**src/rtl/data_mem_interface_pkg.sv**
```systemverilog
// Shared bus definitions for the data-memory stage: state encoding, bus widths
// and the lane-masking helper used when latching write data.
package data_mem_interface_pkg;

  localparam int unsigned BE_W   = 4;
  localparam int unsigned DATA_W = 32;
  localparam logic [BE_W-1:0] BE_ALL = 4'b1111;

  typedef enum logic [1:0] {
    ST_IDLE   = 2'd0,
    ST_ACCESS = 2'd1,
    ST_DONE   = 2'd2
  } state_e;

  // Zero every byte lane whose enable is clear.
  function automatic logic [DATA_W-1:0] mask_lanes(input logic [DATA_W-1:0] data,
                                                   input logic [BE_W-1:0]   be);
    logic [DATA_W-1:0] masked;
    masked = '0;
    for (int b = 0; b < BE_W; b++) begin
      masked[8*b +: 8] = be[b] ? data[8*b +: 8] : 8'h00;
    end
    return masked;
  endfunction

endpackage

```
**src/rtl/data_mem_interface.sv**
```systemverilog
// Sequential data-memory stage: req/ready handshake toward the CPU, fixed
// wait-state access toward a word-addressed memory, rejection of illegal accesses.
module data_mem_interface
  import data_mem_interface_pkg::*;
#(
  parameter int BUS_WORD_ADDR_WIDTH = 16,
  parameter int MEM_WORDS           = 16384,
  parameter int WAIT_STATES         = 1
) (
  input  logic                           i_Clk,
  input  logic                           i_Rst_n,
  input  logic                           i_Req,
  input  logic                           i_We,
  input  logic [BUS_WORD_ADDR_WIDTH-1:0] i_Addr,
  input  logic [BE_W-1:0]                i_ByteEn,
  input  logic [DATA_W-1:0]              i_WD,
  output logic [DATA_W-1:0]              o_RD,
  output logic                           o_Ready,
  output logic                           o_Err,
  output logic                           o_Busy,
  output logic                           o_Mem_En,
  output logic                           o_Mem_We,
  output logic [BUS_WORD_ADDR_WIDTH-1:0] o_Mem_Addr,
  output logic [BE_W-1:0]                o_Mem_ByteEn,
  output logic [DATA_W-1:0]              o_Mem_WD,
  input  logic [DATA_W-1:0]              i_Mem_RD
);

  localparam int CNT_W = (WAIT_STATES < 1) ? 1 : $clog2(WAIT_STATES + 1);
  localparam logic [CNT_W-1:0] CNT_LOAD = CNT_W'(WAIT_STATES);

  state_e                         state_q;
  logic                           we_q;
  logic                           err_q;
  logic [BUS_WORD_ADDR_WIDTH-1:0] addr_q;
  logic [BE_W-1:0]                be_q;
  logic [DATA_W-1:0]              wd_q;
  logic [DATA_W-1:0]              rd_q;
  logic [CNT_W-1:0]               cnt_q;

  logic [DATA_W-1:0]              wd_d;
  logic                           reject_d;

  // NOTE: every signal assigned in always_comb gets a value on every path; a missing default infers a latch.
  always_comb begin
    wd_d     = mask_lanes(i_WD, i_ByteEn);
    reject_d = (i_ByteEn == '0) || (32'(i_Addr) >= 32'(MEM_WORDS));
  end

  // NOTE: sequential state uses non-blocking assignments only, so every register sees pre-edge values.
  always_ff @(posedge i_Clk or negedge i_Rst_n) begin
    if (!i_Rst_n) begin
      state_q <= ST_IDLE;
      we_q    <= 1'b0;
      err_q   <= 1'b0;
      addr_q  <= '0;
      be_q    <= '0;
      wd_q    <= '0;
      rd_q    <= '0;
      cnt_q   <= '0;
    end else begin
      unique case (state_q)
        ST_IDLE: begin
          if (i_Req) begin
            we_q   <= i_We;
            addr_q <= i_Addr;
            be_q   <= i_ByteEn;
            wd_q   <= wd_d;
            err_q  <= reject_d;
            cnt_q  <= CNT_LOAD;
            if (reject_d) begin
              rd_q    <= '0;
              state_q <= ST_DONE;
            end else begin
              state_q <= ST_ACCESS;
            end
          end
        end
        ST_ACCESS: begin
          if (cnt_q != '0) begin
            cnt_q <= cnt_q - 1'b1;
          end else begin
            if (!we_q) rd_q <= i_Mem_RD;
            state_q <= ST_DONE;
          end
        end
        ST_DONE:  state_q <= ST_IDLE;
        default:  state_q <= ST_IDLE;
      endcase
    end
  end

  // The write strobe only fires in the final access cycle, so a write commits exactly once.
  assign o_Busy       = (state_q != ST_IDLE);
  assign o_Mem_En     = (state_q == ST_ACCESS);
  assign o_Mem_We     = o_Mem_En && we_q && (cnt_q == '0);
  assign o_Ready      = (state_q == ST_DONE);
  assign o_Err        = o_Ready && err_q;
  assign o_RD         = rd_q;
  assign o_Mem_Addr   = addr_q;
  assign o_Mem_ByteEn = be_q;
  assign o_Mem_WD     = wd_q;

endmodule

```
**config.mk**
```make
export PLATFORM = asap7
export DESIGN_NAME = data_mem_interface
export DESIGN_NICKNAME = d
export VERILOG_FILES = /design/src/rtl/data_mem_interface_pkg.sv /design/src/rtl/data_mem_interface.sv
export SDC_FILE = /design/constraint.sdc
export NUM_CORES = 1
export LEC_CHECK = 0
export ABC_AREA = 1
export BUFFER_PORTS_ARGS = -buffer_cell BUFx3_ASAP7_75t_R
export CORE_ASPECT_RATIO = 0.5
export CORE_MARGIN = 0.75
export CORE_UTILIZATION = 52
export CORNER = TC
export CTS_BUF_LIST = BUFx8_ASAP7_75t_R BUFx16f_ASAP7_75t_R
export CTS_CLUSTER_DIAMETER = 10
export DETAILED_ROUTE_END_ITERATION = 8
export PLACE_DENSITY = 0.93
export SLEW_MARGIN = 20
export SYNTH_ARGS = -nofsm -noshare
export SYNTH_HDL_FRONTEND = slang
export SYNTH_SLANG_ARGS = --single-unit
```
**constraint.sdc**
```tcl
# times in ps, capacitances in fF
create_clock -name i_Clk -period 260 [get_ports i_Clk]
set_input_delay 13 -clock i_Clk [delete_from_list [all_inputs] [get_ports i_Clk]]
set_output_delay 13 -clock i_Clk [all_outputs]
set_load 10 [all_outputs]
```
# After elaboration in Yosys (flattened, before gate mapping)
# Index checks and enable logic that the tools add are counted.
dict set report totals {
  reg_bits 89
  latchBits 0
  ram_bits 0
  mem_bits_ro 0
  input_bits 88
  out_inout_bits 89
  word_cells 45
  memories 0
}
dict set report classes {
  add_sub_neg 1
  n_mul 0
  div 0
  magnitude_cmp 1
  eq_ne 6
  shifts 0
  mux 16
  bitwise_logic 1
  reduce_logical 12
}
# cell n
set ops {}
lappend ops {{32-bit two-way mux} 4}
lappend ops {{32-bit one-hot mux with 2 select lines} 1}
lappend ops {{8-bit two-way mux} 4}
lappend ops {{16-bit by 15-bit >= comparator with 1-bit output, second input constant} 1}
lappend ops {{2-bit inequality test, second input constant} 4}
lappend ops {{2-bit two-way mux} 3}
lappend ops {{2-bit AND reduction} 3}
lappend ops {{5-bit AND reduction} 1}
lappend ops {{4-bit logical NOT} 1}
lappend ops {{2-bit one-hot mux with 2 select lines} 1}
lappend ops {{2-bit nonzero test} 2}
lappend ops {{1-bit logical AND} 3}
lappend ops {{2-bit by 1-bit == test with 1-bit output, second input constant} 1}
lappend ops {{2-bit == test, second input constant} 1}
lappend ops {{2-bit logical NOT} 1}
lappend ops {{1-bit two-way mux} 2}
lappend ops {{1-bit one-hot mux with 2 select lines} 1}
lappend ops {{1-bit logical OR} 1}
lappend ops {{1-bit inverter} 1}
lappend ops {{1-bit subtractor, second input constant} 1}

# Depth between registers and ports, before layout
dict set report logic_depth {
  depth_word 5
  mapped_depth 8
  ltp_nobuf 6
}

# Worst setup path after synthesis
# Ideal clock, no wire load.
dict set report synth_path {
  path_kind {reg2reg}
  start {register state_q[1]}
  end {register rd_q[10] (netlist: o_RD[10])}
  setup_ps 24.9
  arrival_time_ps 236.3
  required_ps 235.1
  slack_ps -1.2
  stages_incl_launch_ff 9
  n_path_buf 2
  synth_period_minus_slack_ps 261.2
  cell_sequence {DFFASRHQNx1 > BUFx6f > INVx4 > NOR2x2 > OAI21x1 > NAND2x2 > BUFx12f > OAI21x1 > NAND2x2}
}
dict set report synth_via {
  elab_chain_cells 3
  word_cells_on_any_way 9
  classes_between {eq/ne: 5; mux: 1; reduce/logical: 3}
}
# element line_no
set synth_lines {}
lappend synth_lines {{from (decl)} data_mem_interface.sv:32} ;# state_e state_q;
lappend synth_lines {{from (signal assigned)} data_mem_interface.sv:53} ;# state_q <= ST_IDLE;
lappend synth_lines {{from (signal assigned)} data_mem_interface.sv:73} ;# state_q <= ST_DONE;
lappend synth_lines {{from (signal assigned)} data_mem_interface.sv:75} ;# state_q <= ST_ACCESS;
lappend synth_lines {{2-bit by 1-bit == test with 1-bit output *} --}
lappend synth_lines {{named net o_Mem_En} data_mem_interface.sv:21} ;# output logic o_Mem_En,
lappend synth_lines {{2-bit inequality test (no line) or 2-bit nonzero test (tied branches)} --}
lappend synth_lines {{5-bit AND reduction (no line)} --}
lappend synth_lines {{to (signal assigned)} data_mem_interface.sv:83} ;# if (!we_q) rd_q <= i_Mem_RD;
lappend synth_lines {{to (decl)} data_mem_interface.sv:38} ;# logic [DATA_W-1:0] rd_q;
# The timed path passes the listed nets; every way through them passes the cells marked *.
# A chain may end at the register's enable or synchronous reset.

# Final worst setup path
dict set report layout_path {
  start {register state_q[0]}
  end {output o_Ready}
}
dict set report layout_via {
  elab_chain_cells 1
}
# element line_no
set layout_lines {}
lappend layout_lines {{2-bit == test} data_mem_interface.sv:97} ;# assign o_Ready = (state_q == ST_DONE);
lappend layout_lines {{to (decl)} data_mem_interface.sv:18} ;# output logic o_Ready,
# No other way between the ends.

==> results.md <==
* Routed vias at 5512
* Seq cells post-synth at 89
* Cell Area, Synth at 69.34 sq um
* WHS at roughly 0.9 ps
* Netlist cell types at 24
* Worst Slack Setup Final at 3.634 ps
* Setup WS pre-CTS at around 6.6 ps
* Peak supply drop at just over 6 mV
* HPWL Detailed at 1082 um
* R2R setup slack at ~9.4 ps
* ANT cells at 0
* Worst-path cell chain: BUFx3 > INVx1 > BUFx5 > NOR2x1 > BUFx3
* CTS root buf: BUFx8
* Vias in the first global route at roughly 5.6k
* WL M4 at approximately 150 um
* Critical Path Max Stage Delay at between 60 and 70 ps
* Total Wirelength at about 1600 um
* Placed insts at ~760
* Commonest non-fill, non-tap cell in the layout: BUFx3
* First-pass GRT wire length at ~2600 um
* GRT Overall Usage at between 10% and 20%
* RD Place Congestion at approximately 0.57
* Synth area leader: DFFASRHQNx1
* Clk Latency, worst-skew pair at roughly 54 ps
* Routed vias/inst at 6.278
* Port Buf Inserts at between 150 and 200
* Non-filler cells, final at roughly 900
* Max Buffers Root-to-Sink at 2
* Post-synth ARST share at 100.0%
* IO Pins at approximately 180
* Final worst-path cycle share at about 99%
* CP Launch Type: register
* Cell Rows at 30
* Yosys top cell area share at between 40 and 50%
* Delay-heaviest family, CP: buffers and inverters
* # DRC at 0
* WL M3 at 868 um
* Critical path's most frequent cell: BUFx3
* Power, Total at ~1.6 mW
* M2 wire length at just under 500 um
* Final setup fails at 0
* Hold crit path type: in -> reg
* Core box area at around 130 sq um
* H-Tree Depth at 3
* Total gr overflow at 0
* CTS Buf Count at 9
* Clock transition at path regs at 20 ps
* Setup TNS after final layout at 0 ps
* Pwr Density at 15900 nW/um^2
* Post-Synthesis Cells at roughly 440
* Die area at around 170 sq um
* RSZ-0062 raised after global routing: true
* Worst EP arrival at around 240 ps
* Endpoints failing hold at 0
* Initial Util at approximately 52%
* Antenna Nets Post-Route at 0
* Synth warnings at 1
* Final nets at 901
* Slew Limit Fails at 0
* Die height at slightly below 10 um
* Top cells by area, synth: DFFASRHQNx1 49%, NAND3x1 7.4%, NAND2x2 7.1%
* Area delta synth->final at 43.38%
* Largest net degree at the start of global routing at 65
* Max Clk Rate at between 3 and 4 GHz
* Die Wd at 17.83 um
* Sinks on Clock Net at 89
* Syn_area_per_cell at roughly 0.16 sq um
* Routed len/inst at between 1.5 and 2 um
* WP buf/inv at 4
* Setup crit end kind: output port
* WS Path Type: reg -> out
* Worst Tran Pin Value at between 100 and 150 ps
* Top FF cell, synth: DFFASRHQNx1
* Crit-path max FO at 18
* Tmin final at 256.4 ps
* Status: finished clean
* Layout cell share with drive strength beyond 1 at roughly 50%
* Most frequent cells in the layout: 181 x BUFx3, 104 x BUFx2, 92 x INVx1, 89 x DFFASRHQNx1, 89 x TIEHIx1
* Slew margin rel. at approximately three fifths
* Slowest stage cell on the critical path: DFFASRHQNx1
* Iteration-0 DRC Markers at 112
* Max Cap Violations at 0
* Sequential-to-total area share from yosys stat at 48.65%
* Worst Path Required at approximately 250 ps
* Leakage at ~78 nW
* CTS tree: done
* 1st-pass router iterations at 4
* Clock Skew at 3.237 ps
## worst register-to-register path: stages (launching register included)
cell	delay [ps]
DFFASRHQNx1	63
BUFx3	27
NAND2x2	21
NOR2x2	30
BUFx6f	39
NOR2x1	34
AO21x2	20
## registers in the layout, summed over array words and instances (netlist names)
register      flops
state_q           2
o_Mem_Addr       16
o_Mem_WD         32
o_Mem_ByteEn      4
err_q             1
cnt_q             1
we_q              1
o_RD             32
## final cells by class
class / instances / area, sq um
Multi-Input combinational cell: 226 / 27.69
Clock buffer: 10 / 1.750
Tap cell: 60 / 1.750
Sequential cell: 89 / 33.74
Clock inverter: 6 / 0.5103
Fill cell: 570 / 32.67
Inverter: 98 / 4.403
Timing Repair Buffer: 300 / 25.69
Tie cell: 89 / 3.893
## cells by family (layout without fill, tap and decap cells)
family / Yosys count / count (layout) / share of synthesized area, %
simple gates: 133 / 133 / 23.55
buf+inv: 126 / 414 / 11.35
compound gates: 93 / 93 / 16.38
flops: 89 / 89 / 48.65
other cells: 1 / 89 / 0.06308
## cell usage after synthesis, types with 6 or more instances
master,instances
AND3x1,35
AO21x1,14
AO21x2,11
AO22x2,30
BUFx2,8
BUFx3,7
BUFx6f,6
DFFASRHQNx1,89
INVx1,92
NAND2x2,34
NAND3x1,32
NOR2x1,22
OAI21x1,33
## report_power, final
group / switching [mW] / leakage, nW / total, mW / internal, mW
registers: 0.0384 / 13.9 / 0.452 / 0.414
clock network: 0.148 / 2.98 / 0.290 / 0.142
logic: 0.561 / 60.9 / 0.839 / 0.278
## metal layers
metal / global-route usage (%) / up-vias / share of wire, %
M2: 22.51 / 2945 / 31
M5: 3.828 / 0 / 5.8
M4: 4.002 / 135 / 9.1
M3: 26.94 / 382 / 54
M7: 0 / - / 0
M6: 0 / 0 / 0
M1: - / 2050 / -
## timing repair
action | 4_1_cts | 5_1_grt
setup buffers | 1 | 1
hold buffers | 104 | 0
hold endpoints to repair | 77 | 0
setup endpoints to repair | 1 | 39
resized for setup | 3 | 3
## metrics by stage
step                      utilization (%)  instance area [sq um]
after global placement              67.57                  89.26
after floorplan                         -                  73.19
final                               75.26                  99.42
after global routing                75.26                  99.42
after detailed placement            67.57                  89.26
after CTS                           75.13                  99.25
## final timing paths
check                                end  cells after the start   startpoint
min in group asynchronous  o_Mem_Addr[0]                      4      i_Rst_n
min reg2reg                     o_RD[18]                      3     o_RD[18]
max                              o_Ready                      5   state_q[0]
max in group asynchronous       o_RD[14]                      4      i_Rst_n
min                              o_RD[9]                      4  i_Mem_RD[9]
max reg2reg                o_Mem_Addr[5]                      6   state_q[0]
(Power assumes the default switching activity.)
